[config.mk]
export PLATFORM = asap7
export DESIGN_NAME = dcf77_decoder
export DESIGN_NICKNAME = d
export VERILOG_FILES = /design/src/rtl/dcf77_decoder_pkg.sv /design/src/rtl/dcf77_range_check.sv /design/src/rtl/dcf77_decoder.sv
export SDC_FILE = /design/constraint.sdc
export NUM_CORES = 1
export LEC_CHECK = 0
export ABC_CLOCK_PERIOD_IN_PS = 424
export BUFFER_PORTS_ARGS = -buffer_cell BUFx4_ASAP7_75t_R
export CORE_MARGIN = 1.2
export CORE_UTILIZATION = 30
export CORNER = TC
export DETAILED_ROUTE_END_ITERATION = 10
export PLACE_DENSITY = 0.48
export SLEW_MARGIN = 20
export SYNTH_ARGS = -nofsm -noshare
export SYNTH_HDL_FRONTEND = slang
export SYNTH_SLANG_ARGS = --single-unit
[constraint.sdc]
# times in ps, capacitances in fF
create_clock -name clk -period 424 [get_ports clk]
set_clock_uncertainty 15 [all_clocks]
set_input_delay 0 -clock clk [delete_from_list [all_inputs] [get_ports clk]]
set_output_delay 0 -clock clk [all_outputs]
set_load 5 [all_outputs]
[src/rtl/dcf77_decoder_pkg.sv]
// Shared types and constants for the DCF77 frame decoder: field layout of the
// 59-bit minute frame, the decoded time-of-day struct and a BCD minute increment.
package dcf77_decoder_pkg;

  typedef logic [7:0] bcd_t;

  typedef struct packed {
    bcd_t       year;
    bcd_t       month;
    bcd_t       day;
    logic [2:0] dow;
    bcd_t       hour;
    bcd_t       minute;
  } dcf77_time_t;

  localparam logic [5:0] START_POS      = 6'd0;
  localparam logic [5:0] BEGIN_TIME_POS = 6'd20;
  localparam logic [5:0] MINUTE_POS     = 6'd21;
  localparam logic [5:0] P1_POS         = 6'd28;
  localparam logic [5:0] HOUR_POS       = 6'd29;
  localparam logic [5:0] P2_POS         = 6'd35;
  localparam logic [5:0] DAY_POS        = 6'd36;
  localparam logic [5:0] DOW_POS        = 6'd42;
  localparam logic [5:0] MONTH_POS      = 6'd45;
  localparam logic [5:0] YEAR_POS       = 6'd50;
  localparam logic [5:0] P3_POS         = 6'd58;

  // Next BCD minute, 59 wraps to 00.
  function automatic bcd_t bcd_inc59(input bcd_t m);
    if (m == 8'h59) return 8'h00;
    if (m[3:0] == 4'd9) return {m[7:4] + 4'd1, 4'd0};
    return m + 8'd1;
  endfunction

endpackage

[src/rtl/dcf77_range_check.sv]
// Combinational BCD range check of a decoded DCF77 time: every nibble a digit
// and each field inside its calendar/clock range.
module dcf77_range_check
  import dcf77_decoder_pkg::*;
(
  input  dcf77_time_t tod,
  output logic        range_ok
);

  function automatic logic digits_ok(input bcd_t v);
    return (v[3:0] <= 4'd9) && (v[7:4] <= 4'd9);
  endfunction

  assign range_ok = digits_ok(tod.year) && digits_ok(tod.month) &&
                    digits_ok(tod.day) && digits_ok(tod.hour) &&
                    digits_ok(tod.minute) &&
                    (tod.minute <= 8'h59) && (tod.hour <= 8'h23) &&
                    (tod.day != 8'h00) && (tod.day <= 8'h31) &&
                    (tod.month != 8'h00) && (tod.month <= 8'h12) &&
                    (tod.dow != 3'd0);

endmodule

[src/rtl/dcf77_decoder.sv]
// Validates DCF77 minute frames (framing, parity, range, continuity) and issues a
// time set with a one-cycle time_valid once locked. DCF77_DECODER_STATS_EN adds error counters.
module dcf77_decoder
  import dcf77_decoder_pkg::*;
#(
  parameter int LOCK_FRAMES = 2
) (
  input  logic        clk,
  input  logic        rst,
  input  logic [58:0] data_hold,
  input  logic        sync,
  output logic [7:0]  year,
  output logic [7:0]  month,
  output logic [7:0]  day,
  output logic [2:0]  day_of_week,
  output logic [7:0]  hour,
  output logic [7:0]  minute,
  output logic        time_valid,
  output logic        locked,
  output logic        err_parity,
  output logic        err_range,
  output logic        busy
`ifdef DCF77_DECODER_STATS_EN
  ,
  output logic [7:0]  parity_err_cnt,
  output logic [7:0]  range_err_cnt
`endif
);

  typedef enum logic [1:0] {IDLE, SCAN, CHECK, UPDATE} state_t;

  localparam logic [2:0] LOCK_CNT = 3'(LOCK_FRAMES);

  state_t      state, state_next;
  logic [58:0] frame;
  logic [5:0]  idx;
  logic        acc, acc_next, bit_now, par_hit;
  logic        par_fail, rng_fail, plaus, plausible, range_ok;
  logic [2:0]  count, cnt_new;
  dcf77_time_t cur, prev;

  always_comb begin
    cur        = '0;
    cur.minute = {1'b0, frame[MINUTE_POS +: 7]};
    cur.hour   = {2'b0, frame[HOUR_POS +: 6]};
    cur.day    = {2'b0, frame[DAY_POS +: 6]};
    cur.dow    = frame[DOW_POS +: 3];
    cur.month  = {3'b0, frame[MONTH_POS +: 5]};
    cur.year   = frame[YEAR_POS +: 8];
  end

  dcf77_range_check u_range_check (
    .tod      (cur),
    .range_ok (range_ok)
  );

  // Continuity: minute steps by one; other fields only compared when the hour did not roll.
  assign plausible = (cur.minute == bcd_inc59(prev.minute)) &&
                     ((cur.minute == 8'h00) ||
                      ((cur.hour == prev.hour) && (cur.day == prev.day) &&
                       (cur.dow == prev.dow) && (cur.month == prev.month) &&
                       (cur.year == prev.year)));

  // Parity groups restart at the first bit of minute, hour and date fields.
  always_comb begin
    bit_now  = frame[idx];
    acc_next = ((idx == MINUTE_POS) || (idx == HOUR_POS) || (idx == DAY_POS)) ?
               bit_now : (acc ^ bit_now);
    par_hit  = (((idx == P1_POS) || (idx == P2_POS) || (idx == P3_POS)) && acc_next) ||
               ((idx == START_POS) && bit_now) ||
               ((idx == BEGIN_TIME_POS) && !bit_now);
  end

  assign cnt_new = !plaus ? 3'd1 : ((count >= LOCK_CNT) ? LOCK_CNT : count + 3'd1);
  assign locked  = (count == LOCK_CNT);
  assign busy    = (state != IDLE);

  always_ff @(posedge clk or posedge rst) begin
    if (rst) state <= IDLE;
    else     state <= state_next;
  end

  always_comb begin
    state_next = state;
    case (state)
      IDLE:    if (sync) state_next = SCAN;
      SCAN:    if (idx == P3_POS) state_next = CHECK;
      CHECK:   state_next = UPDATE;
      UPDATE:  state_next = IDLE;
      default: state_next = IDLE;
    endcase
  end

  always_ff @(posedge clk or posedge rst) begin
    if (rst) begin
      frame       <= '0;
      idx         <= '0;
      acc         <= 1'b0;
      par_fail    <= 1'b0;
      rng_fail    <= 1'b0;
      plaus       <= 1'b0;
      count       <= '0;
      prev        <= '0;
      year        <= '0;
      month       <= '0;
      day         <= '0;
      day_of_week <= '0;
      hour        <= '0;
      minute      <= '0;
      time_valid  <= 1'b0;
      err_parity  <= 1'b0;
      err_range   <= 1'b0;
`ifdef DCF77_DECODER_STATS_EN
      parity_err_cnt <= '0;
      range_err_cnt  <= '0;
`endif
    end else begin
      time_valid <= 1'b0;
      case (state)
        IDLE: begin
          if (sync) begin
            frame    <= data_hold;
            idx      <= '0;
            acc      <= 1'b0;
            par_fail <= 1'b0;
          end
        end
        SCAN: begin
          acc <= acc_next;
          idx <= idx + 6'd1;
          if (par_hit) par_fail <= 1'b1;
        end
        CHECK: begin
          rng_fail <= !range_ok;
          plaus    <= plausible;
        end
        UPDATE: begin
          err_parity <= par_fail;
          err_range  <= rng_fail;
`ifdef DCF77_DECODER_STATS_EN
          if (par_fail && (parity_err_cnt != 8'hff)) parity_err_cnt <= parity_err_cnt + 8'd1;
          if (rng_fail && (range_err_cnt != 8'hff))  range_err_cnt  <= range_err_cnt + 8'd1;
`endif
          if (par_fail || rng_fail) begin
            count <= '0;
          end else begin
            count <= cnt_new;
            prev  <= cur;
            if (cnt_new == LOCK_CNT) begin
              year        <= cur.year;
              month       <= cur.month;
              day         <= cur.day;
              day_of_week <= cur.dow;
              hour        <= cur.hour;
              minute      <= cur.minute;
              time_valid  <= 1'b1;
            end
          end
        end
        default: ;
      endcase
    end
  end

endmodule

======== Word-level counts from Yosys, hierarchy flattened ========
Index checks and enable logic that the tools add are counted.
operators by class
  order comparisons ....................... 16
  equality and inequality tests ........... 23
  bitwise operators ....................... 2
  add/sub/neg operators ................... 4
  mux-type cells .......................... 25
  reduce and logical (&&, ||, !) cells .... 48
operators by type and width
  kind                                                         number
  two-way mux 8 bit                                            4
  == test 6 x 5 -> 1 bit (second input constant)               4
  <= comparator 4 bit (second input constant)                  6
  logical AND 1 bit                                            24
  == test 6 bit (second input constant)                        3
  nonzero test 8 bit                                           2
  == test 6 bit                                                2
  <= comparator 6 bit (second input constant)                  2
  case mux 6 bit (2 select lines)                              1
  two-way mux 1 bit                                            10
  two-way mux 3 bit                                            3
  adder 7 x 1 -> 8 bit (second input constant)                 1
  == test 7 x 8 -> 1 bit                                       1
  == test 8 bit                                                1
  <= comparator 2 x 4 -> 1 bit (second input constant)         2
  zero test 8 bit                                              1
  logical OR 1 bit                                             8
  case mux 2 bit (4 select lines)                              1
  AND reduction 2 bit                                          4
  == test 7 bit (second input constant)                        1
  <= comparator 7 bit (second input constant)                  1
  less-than comparator 6 x 7 -> 1 bit (second input constant)  1
  adder 6 x 1 -> 6 bit (second input constant)                 1
  binary-select mux 1 bit (select 6 bit)                       1
  24 further kinds                                             33
word-level totals
  word-level logic and storage cells ...... 141
  register bits after elaboration ......... 147
  output and inout bits ................... 48

======== Longest topological paths before layout ========
Gate-level depths: netlist (run 1).
  word-level depth ........................ 14
  gate-level depth with buffers ........... 9

======== Modules after synthesis ========
Synthesis (run 1) repeated with hierarchy kept, for this count alone.
second synthesis, totals
  cells, all modules ...................... 801
  area total of the unflattened synthesis .. 114.847 µm²
modules (own cells, without submodules)
  module             seq. area each (µm²)  times used  cells an instance  area an instance (µm²)
  dcf77_decoder      55.346                1           779                112.310
  dcf77_range_check  0.000                 1           22                 2.537

======== Least setup slack after synthesis (run 1) ========
No wires, ideal clock.
  path kind ............................... reg2reg
  from .................................... register idx[1]
  to ...................................... register par_fail
  cell stages (with the launch flop) ...... 10
  data required time ...................... 390.2 ps
  slack ................................... 84.5 ps
  path buffers ............................ 2
  data arrival time ....................... 305.7 ps
  path through ............................ DFFASRHQNx1 > BUFx12f > BUFx12f > OA211x2 > OA211x2 > OR4x1 > AND5x1 > OAI21x1 > AND3x1 > OA21x2
on the way
  word-level cells in the longest chain between the ends .. 9
  elaborated cells on any way between the ends .. 24
  those cells by class .................... eq/ne: 8; mux: 3; bitwise: 1; reduce/logical: 12
ends and longest elaborated chain
  element                                                                           line                                      text
  start, declared                                                                   dcf77_decoder.sv:36                       logic [5:0] idx;
  start signal, assigned                                                            dcf77_decoder.sv:130                      idx <= idx + 6'd1;
  binary-select mux 1 bit (select 6 bit) or == test 6 x 5 -> 1 bit (tied branches)  dcf77_decoder.sv:66, dcf77_decoder.sv:67
  two-way mux 1 bit (implied by the code) or logical OR 1 bit (tied branches)       dcf77_decoder.sv:66, dcf77_decoder.sv:67
  XOR 1 bit or logical OR 1 bit (tied branches)                                     dcf77_decoder.sv:68, dcf77_decoder.sv:67
  two-way mux 1 bit                                                                 dcf77_decoder.sv:67                       acc_next = ((idx == MINUTE_POS) || (idx == HOUR_POS) || (idx == DAY_POS)) ?
  logical AND 1 bit                                                                 dcf77_decoder.sv:69                       par_hit = (((idx == P1_POS) || (idx == P2_POS) || (idx == P3_POS)) && acc_next) ||
  logical OR 1 bit                                                                  dcf77_decoder.sv:69
  logical OR 1 bit *                                                                dcf77_decoder.sv:70                       ((idx == START_POS) && bit_now) ||
  != test 2 bit (no line) *                                                         n/a
  AND reduction 3 bit (no line) *                                                   n/a
  end signal, assigned                                                              dcf77_decoder.sv:99                       par_fail <= 1'b0;
  end signal, assigned                                                              dcf77_decoder.sv:125                      par_fail <= 1'b0;
  end signal, assigned                                                              dcf77_decoder.sv:131                      if (par_hit) par_fail <= 1'b1;
  end, declared                                                                     dcf77_decoder.sv:38                       logic par_fail, rng_fail, plaus, plausible, range_ok;
Every way passes the cells marked *; elsewhere a longest branch is shown, timed or not. The select of a mux whose other input is x is not followed.
A chain may end at the register's enable or synchronous reset.

======== Final worst setup path (run 1) ========
  from .................................... register idx[1]
  to ...................................... register acc
on the way
  word-level cells in the longest chain between the ends .. 5
  elaborated cells on any way between the ends .. 10
  those cells by class .................... eq/ne: 3; mux: 4; bitwise: 1; reduce/logical: 2
ends and longest elaborated chain
  element                                                                           line                                      text
  binary-select mux 1 bit (select 6 bit) or == test 6 x 5 -> 1 bit (tied branches)  dcf77_decoder.sv:66, dcf77_decoder.sv:67
  two-way mux 1 bit (implied by the code) or logical OR 1 bit (tied branches)       dcf77_decoder.sv:66, dcf77_decoder.sv:67
  XOR 1 bit or logical OR 1 bit (tied branches)                                     dcf77_decoder.sv:68, dcf77_decoder.sv:67
  two-way mux 1 bit *                                                               dcf77_decoder.sv:67
  case mux 1 bit (2 select lines) *                                                 dcf77_decoder.sv:119                      case (state)
  end signal, assigned                                                              dcf77_decoder.sv:129                      acc <= acc_next;
  end, declared                                                                     dcf77_decoder.sv:37                       logic acc, acc_next, bit_now, par_hit;
Marks and branches as above.

==> results of run 1 <==
==> state kept, by name (all words and copies together) (netlist names), 2 cells and up <==
register / count
state: 2
month: 5
day_of_week: 3
minute: 7
prev: 35
count: 2
idx: 6
frame: 59
day: 6
year: 8
hour: 6
==> worst min path at each step <==
stage                     slack [ps]          start        end  cells past startpoint
final                             10  data_hold[10]  frame[10]                      7
after global placement            20   data_hold[4]   frame[4]                      2
after global routing               5           sync     idx[1]                      7
after detailed placement          20  data_hold[50]  frame[50]                      2
after CTS                        -25  data_hold[46]  frame[46]                      5
after floorplan                   -4  data_hold[21]  frame[21]                      1
==> cells in the final DEF (no fill, tap or decap), drive strengths merged, types with 6 or more instances in the layout <==
cell       count
NOR2          13
OR3           24
OA211         24
BUF          460
XOR2          26
AO32           8
AND2          24
NAND2        139
INV           97
OR5            7
OA21         125
TIEHI        146
TIELO          8
XNOR2          6
AO21          23
AND4          10
OR4           11
AOI21         19
AND3          11
DFFASRHQN    146
==> metrics by stage <==
step / cells / instance area (um2) / hold slack (ps)
CTS: 1424 / 156 / -25.0
global placement: 1155 / 133 / 19.7
detailed placement: 1155 / 133 / 19.8
global route: 1491 / 161 / 4.96
finish: 1491 / 161 / 9.86
floorplan: 952 / 122 / -4.33
==> final cells by class <==
class                      count  share of cell area (%)
sequential                   146                    34.3
multi-input combinational    491                    30.9
timing repair buffer         437                    22.1
tie                          154                    4.17
clock buffer                  23                    2.83
tap                          142                    2.57
inverter                      90                    2.48
clock inverter                 8                   0.596
==> cells in the mapped netlist (all sizes together) <==
cell and instances:
AO221 2, XOR2 26, OR5 7, OAI21 3, OA22 2, BUF 71, OR3 24, OA211 24
AO33 3, XNOR2 6, AND4 10, OA21 125, AO32 8, AOI21 19, AO21 23, AND5 3
TIEHI 1, TIELO 1, AND2 24, OR2 4, INV 90, DFFASRHQN 146, NAND2 139, OAI22 2
AO22 2, AND3 11, NOR2 13, OR4 11
==> critical path, cell delays in order, from the launching register on <==
cell and delay [ps]:
DFFASRHQNx1 66, BUFx3 39, INVx2 37, NAND2x1 13, AO33x2 43, OR4x1 41, AND5x1 32, OR3x1 33
AND3x1 17, OR2x2 22
==> cells by family (layout without fill, tap and decap cells) <==
logic type,after synthesis,in the layout,synth area share [%]
other,2,154,0.0760
buffers and inverters,161,558,8.50
and+or+nand+nor,246,246,19.2
xor gates and xnor gates,32,32,4.46
DFF,146,146,48.1
AOI/OAI and AO/OA,213,213,19.7
==> routing by layer <==
metal	track usage, %	routed length [um]	up-vias
M1	-	-	3546
M2	17.9	1280	5051
M3	13.6	1350	391
M4	1.88	186	77
M5	1.98	82	0
M6	0	0	0
M7	0	0	-
==> power breakdown <==
| group | switching (mW) | internal (mW) |
|---|---|---|
| sequential | 0.158 | 0.487 |
| combinational | 0.362 | 0.497 |
| clock | 0.173 | 0.232 |
==> timing repair <==
action / 4_1_cts / 5_1_grt
hold endpoints to repair: 136 / 36
setup endpoints to repair: 0 / 0
setup buffers: 0 / 0
hold buffers: 238 / 67
==> summary.txt, run 1 <==
Global route
  • Vias in the first global route: 7903
  • Largest net degree at the start of global routing: 64
  • First-pass GRT wire length: 4320 um
  • Grt total ovfl: 0
  • GRT Total Usage: 7.19%

Clock network
  • Clk sinks: 146
  • CTS tree: done
  • Clock insertion delay at the later pin of the skew report: 87 ps
  • Clk buf depth: 2
  • Reg clk slew, reported paths: 16 ps
  • H-Tree Level Count: 4
  • Root buffer cell: BUFx4
  • Cts bufs inserted: 17

Setup path
  • Capture point of the worst path: acc
  • CP startpoint kind: flop
  • Required time of the worst setup path: 488 ps
  • Crit path from: idx[1]
  • Worst-path fanout max: 15
  • RR Endpoint: acc
  • Worst Path Class, Setup: flop to flop
  • Internal reg-to-reg setup slack: 56 ps
  • Worst EP arrival: 432 ps
  • RR Startpoint: idx[1]
  • FF-to-FF path depth: 9
  • Critical Path Sink Type: flop

Final layout
  • N_diodes: 0
  • Nets: 1399
  • Storage element area: 55.3 um2
  • Fill count: 2024
  • Area growth from synthesis to layout: 40.2%
  • Share of cells above drive strength 1: 50.8%
  • Area occupied by multi-input gates: 49.9 um2
  • Finished Core Util: 43.2%

Power
  • Cell leakage power: 128 nW
  • Power, Total: 1.91 mW
  • Pwr dens: 11800 nW/um2
  • Peak VDD IR: 3.11 mV

STA
  • Hold Fails Final Rpt: 0
  • Worst-margin pin slew: 189 ps
  • RSZ-0062 raised after global routing: false
  • Tcrit/Tclk final: 86.8%
  • Worst setup margin: 55.8 ps
  • Final setup violation count: 0
  • Final min period: 368 ps
  • Max-slew violations: 0
  • Fmax: 2.72 GHz
  • Slew margin rel.: 40.8%
  • Setup TNS: 0 ps

Synthesis
  • Area share of the largest cell type after synthesis: 48.1%
  • Library cells used by synthesis: 32
  • Warnings, synthesis: 1
  • Yosys reg bits: 146
  • Avg Cell Area, Syn: 0.144 um2
  • Largest area contributor in the netlist: DFFASRHQNx1
  • Post-synthesis cell count: 800
  • Post-synth design cell area: 115 um2
  • Seq/Total Area, Yosys: 48.1%
  • Ranking of synthesized cells by area: DFFASRHQNx1 48%, OA21x2 11%, NAND2x1 11%

Detailed routing
  • DRC violations left: 0
  • Via count: 9065
  • Antenna viol nets, final: 0
  • Initial DRC count: 243
  • Via/cell ratio: 6.08
  • Drt wl/cell: 1.95 um
  • Final wirelength: 2900 um
  • DR pass1 iterations: 3

Floorplan
  • Die area: 483 um2
  • Core ar.: 374 um2
  • # rows: 71
  • Die height: 22.0 um
  • Initial Utilization: 30.8%
  • I/O Pins: 110
  • Die width: 22.0 um

Min path
  • Hold WC Path Type: input port to flop

Status
  • Status: finished, final reports clean

Placed design
  • Post-DP HPWL: 2040 um
  • Setup WS pre-CTS: 59.8 ps
  • # port buffers: 101
  • GPL Wtd Cong: 0.553

Run
  • Max Cap Viol: 0
Power figures use the tool's default switching activity.
==> inputs of run 2 (changes only) <==
Settings changed: GPL_TIMING_DRIVEN set to 0.
==> run 2 against run 1 <==
Against the previous run:
- first-iteration DRC count decreased by 52%
- worst setup slack improved by 0.56 ps
- register-to-register slack about the same
- die area unchanged
- largest cell class unchanged
- sequential share of layout area decreased by 0.81 points
- wire length increased by 7.9%
- cell count increased by 3.0%
- non-clock buffer count increased by 43
==> summary.txt, run 2 (synthesized netlist as in run 1, its figures left out) <==
Status
  • Status: finished, final reports clean

Clock network
  • Cts bufs inserted: 17
  • CTS tree: done
  • Clock insertion delay at the later pin of the skew report: 87 ps
  • Clk sinks: 146
  • Clk buf depth: 2
  • Setup repair bufs after CTS: 0
  • H-Tree Level Count: 4
  • Root buffer cell: BUFx4
  • Reg clk slew, reported paths: 15 ps
  • CTS-repair resized insts: 0

Power
  • Cell leakage power: 133 nW
  • Pwr dens: 11800 nW/um2
  • Peak VDD IR: 3.18 mV

STA
  • Worst setup margin: 56.4 ps
  • Final min period: 368 ps
  • Final setup violation count: 0
  • Slew margin rel.: 52.6%
  • Max-slew violations: 0
  • Hold Fails Final Rpt: 0
  • Tcrit/Tclk final: 86.7%
  • Fmax: 2.72 GHz
  • RSZ-0062 raised after global routing: false
  • Worst-margin pin slew: 152 ps
  • Setup TNS: 0 ps

Setup path
  • Worst-path fanout max: 10
  • Max incr delay on CP: 77 ps
  • Worst EP arrival: 420 ps
  • Worst Path Class, Setup: flop to flop
  • Bufs and invs on worst path: 2
  • Required time of the worst setup path: 476 ps
  • Crit-path leading delay family: simple AND/OR/NAND/NOR gates
  • FF-to-FF path depth: 8
  • Critical Path Sink Type: flop
  • Crit path max-delay cell type: DFFASRHQNx1
  • Cell mode on critical path: BUFx3
  • CP Depth: 8
  • CP startpoint kind: flop
  • Crit-path cells: BUFx3 -> BUFx3 -> OA211x2 -> OR5x1 -> AND5x1 -> OAI21x1 -> AND3x1 -> OA21x2

Final layout
  • Leading cell type in the layout, fill and taps excluded: BUFx2
  • Largest register FFs: 59
  • Storage element area: 55.3 um2
  • Most frequent cells in the layout: 370 x BUFx2, 146 x DFFASRHQNx1, 146 x TIEHIx1
  • Nets: 1442
  • Registers with the most flip-flops: frame (59), prev (35), year (8)
  • Largest Register: frame
  • N_diodes: 0
  • Area occupied by multi-input gates: 49.9 um2
  • Area growth from synthesis to layout: 43.6%
  • Share of cells above drive strength 1: 52.3%
  • Fill count: 1971

Run
  • Max Cap Viol: 0

Global route
  • GRT Total Usage: 7.94%
  • Grt total ovfl: 0
  • Largest net degree at the start of global routing: 45
  • First-pass GRT wire length: 4750 um
  • Vias in the first global route: 8653

Floorplan
  • I/O Pins: 110
  • Die height: 22.0 um
  • Die width: 22.0 um
  • Core ar.: 374 um2
  • Initial Utilization: 30.8%
  • Die area: 483 um2
  • # rows: 71

Detailed routing
  • Drt wl/cell: 2.04 um
  • Initial DRC count: 116
  • Antenna viol nets, final: 0
  • DRC violations left: 0
  • Final wirelength: 3130 um
  • Via/cell ratio: 6.13
  • Via count: 9417
  • Wire length on M2: 1350 um
  • DR pass1 iterations: 4
  • WL M4: 193 um
  • DR WL M3: 1480 um

Min path
  • Worst Hold Depth: 7
  • Hold WC Path Type: input port to flop

Placed design
  • Post-DP HPWL: 2210 um
  • Setup WS pre-CTS: 64.4 ps
  • GPL Wtd Cong: 0.563
  • # port buffers: 101
run 2: tightest hold or removal path: stages:
cell and delay [ps]:
BUFx2 13, BUFx2 15, BUFx2 15, BUFx4 21, BUFx2 20, OA21x2 27, OAI22x1 10
run 2: what timing repair did:
action | 4_1_cts | 5_1_grt
endpoints found under the setup margin | 0 | 0
hold endpoints to repair | 133 | 29
hold buffers | 247 | 58
run 2: path summary, 6_finish.rpt:
check,from,slack (ps),end
max in group asynchronous,rst,287,frame[6]
setup reg to reg,idx[1],56,par_fail
min in group asynchronous,rst,15,hour[3]
setup / recovery,idx[1],56,par_fail
hold reg to reg,count[1],44,count[1]
hold / removal,sync,9,idx[1]
run 2: report_power, final:
part | switching (mW) | internal, mW
combinational | 0.446 | 0.526
clock | 0.173 | 0.232
sequential | 0.0902 | 0.486
run 2: final cells by class:
cell class | count | share of cell area (%)
buffer | 71 | 3.53
tie | 154 | 4.08
multi-input combinational | 491 | 30.2
timing repair buffer | 409 | 20.4
clock buffer | 24 | 2.79
clock inverter | 8 | 0.582
sequential | 146 | 33.5
inverter | 90 | 2.42
tap | 142 | 2.51
run 2: layer usage:
metal	share of wire (%)	GRT usage (%)
M4	6.2	2.23
M2	43	19.2
M5	3.1	2.03
M3	47	15.4
M7	0	0
M6	0	0
run 2: through the flow:
| step | util (%) | cell area, um2 | hold WS (ps) | instances | total power [mW] |
|---|---|---|---|---|---|
| CTS | 43.1 | 161 | -24.9 | 1477 | 1.95 |
| global placement | 36.4 | 136 | 19.6 | 1195 | 1.43 |
| floorplan | - | 122 | -4.33 | 952 | 1.28 |
| detailed placement | 36.8 | 137 | 11.2 | 1198 | 1.43 |
| finish | 44.2 | 165 | 9.10 | 1535 | 1.95 |
| global route | 44.2 | 165 | 3.92 | 1535 | 2.03 |
==> inputs of run 3 (changes only) <==
Settings changed: CORE_MARGIN 1.2 to 1.5.
==> run 3 against run 2 <==
Against the previous run:
- core utilization fell by 0.91 points
- cell count rose by 0.13%
- sequential power barely moved
- design area fell by 0.40%
- wire length rose by 2.1%
- global-route usage fell by 0.42 points
- die area rose by 5.5%
- flip-flop and latch count did not move
- sequential share of layout area rose by 0.13 points
- via count rose by 0.42%
- hold slack got worse by 1.7 ps
- largest cell class unchanged
- highest routed layer unchanged
==> summary.txt, run 3 (synthesized netlist as in run 1, its figures left out) <==
Setup path
  • Worst-path fanout max: 10
  • Worst EP arrival: 417 ps
  • RR Endpoint: par_fail
  • RR Startpoint: idx[1]
  • FF-to-FF path depth: 9
  • Critical Path Sink Type: flop
  • Worst Path Class, Setup: flop to flop
  • CP startpoint kind: flop
  • Required time of the worst setup path: 476 ps
  • Internal reg-to-reg setup slack: 59 ps

Final layout
  • Largest Register: frame
  • N_diodes: 0
  • Nets: 1442
  • Finished Core Util: 43.3%
  • Non-Filler Instances: 1537
  • Area growth from synthesis to layout: 43.0%
  • Post-route cell area: 165 um2
  • Share of cells above drive strength 1: 52.3%
  • Leading cell type in the layout, fill and taps excluded: BUFx2
  • Registers with the most flip-flops: frame (59), prev (35), year (8)
  • Largest register FFs: 59
  • Most frequent cells in the layout: 370 x BUFx2, 146 x DFFASRHQNx1, 146 x TIEHIx1

STA
  • Fmax: 2.74 GHz
  • Tcrit/Tclk final: 86.1%
  • Final setup violation count: 0
  • Final min period: 365 ps
  • RSZ-0062 raised after global routing: false
  • Hold Fails Final Rpt: 0
  • Slew margin rel.: 45.9%
  • Worst setup margin: 58.8 ps
  • Max-slew violations: 0
  • Worst-margin pin slew: 173 ps

Global route
  • Largest net degree at the start of global routing: 43
  • First-pass GRT wire length: 4770 um
  • Grt total ovfl: 0
  • Vias in the first global route: 8537
  • GRT Total Usage: 7.52%

Power
  • Cell leakage power: 133 nW
  • Pwr dens: 11700 nW/um2
  • Peak VDD IR: 2.97 mV
  • Power, Total: 1.93 mW

Detailed routing
  • Drt wl/cell: 2.08 um
  • DR pass1 iterations: 4
  • Via count: 9457
  • Via/cell ratio: 6.15
  • Final wirelength: 3200 um
  • DRC violations left: 0
  • Antenna viol nets, final: 0
  • Initial DRC count: 181

Placed design
  • Post-DP HPWL: 2230 um
  • GPL Wtd Cong: 0.554
  • # port buffers: 101
  • Cells after DPL: 1200
  • Placed inst area: 137 um2
  • Setup WS pre-CTS: 64.1 ps

Clock network
  • Clk buf depth: 2
  • Root buffer cell: BUFx4
  • Clk sinks: 146
  • Reg clk slew, reported paths: 15 ps
  • CTS-repair resized insts: 0
  • Hold_buf cts: 247
  • Cts bufs inserted: 17
  • Setup repair bufs after CTS: 0
  • H-Tree Level Count: 4
  • CTS tree: done
  • Clock insertion delay at the later pin of the skew report: 87 ps

Min path
  • Worst Hold Depth: 7
  • WHS Endpoint: idx[1]
  • Hold WC Path Type: input port to flop
  • Worst Hold Launch: sync

Floorplan
  • Die width: 22.6 um
  • I/O Pins: 110
  • Initial Utilization: 30.3%
  • Die area: 510 um2
  • Die height: 22.6 um
  • # rows: 72
  • Core ar.: 380 um2

Run
  • Max Cap Viol: 0

Status
  • Status: finished, final reports clean
-- run 3: power breakdown --
group	switching, mW	total [mW]	leakage [nW]	internal (mW)
combinational	0.445	0.971	102	0.525
sequential	0.0905	0.577	24.0	0.486
clock	0.173	0.382	7.07	0.208
total	0.709	1.93	133	1.22
-- run 3: cell type report --
type,count,area [um2]
Fill cell,2015,215
Sequential cell,146,55.3
Multi-Input combinational cell,491,49.9
Timing Repair Buffer,409,33.6
Tie cell,154,6.74
Buffer,71,5.83
Tap cell,144,4.20
Clock buffer,21,4.05
Inverter,90,3.99
Clock inverter,11,0.919
-- run 3: worst max-delay path by stage --
stage | from | end | slack (ps) | cells past startpoint
after floorplan | rst | acc | 14 | 1
after detailed placement | idx[1] | par_fail | 64 | 8
after CTS | idx[1] | par_fail | 59 | 8
after global placement | rst | frame[15] | -161 | 2
after global routing | idx[1] | par_fail | 52 | 9
final | idx[1] | par_fail | 59 | 9
-- run 3: worst max-delay path, stage by stage (launching register included) --
cell and delay (ps):
DFFASRHQNx1 77, BUFx12f 31, BUFx12f 24, AO21x1 21, AO32x1 29, OR5x1 47
AND5x1 30, OAI21x1 18, AND3x1 26, OA21x2 21
-- run 3: metal layers --
| layer | track usage [%] | vias up | wire length, um |
|---|---|---|---|
| M1 | - | 3633 | - |
| M2 | 18.0 | 5348 | 1360 |
| M3 | 14.8 | 398 | 1540 |
| M4 | 2.23 | 78 | 203 |
| M5 | 1.70 | 0 | 93 |
| M6 | 0 | 0 | 0 |
| M7 | 0 | - | 0 |
-- run 3: through the flow --
step | setup TNS [ps] | hold WS (ps)
3_5_place_dp | 0 | 12.5
3_3_place_gp | -21266 | 19.6
5_1_grt | 0 | 2.91
6_report | 0 | 7.42
4_1_cts | 0 | -25.0
2_1_floorplan | 0 | -4.33
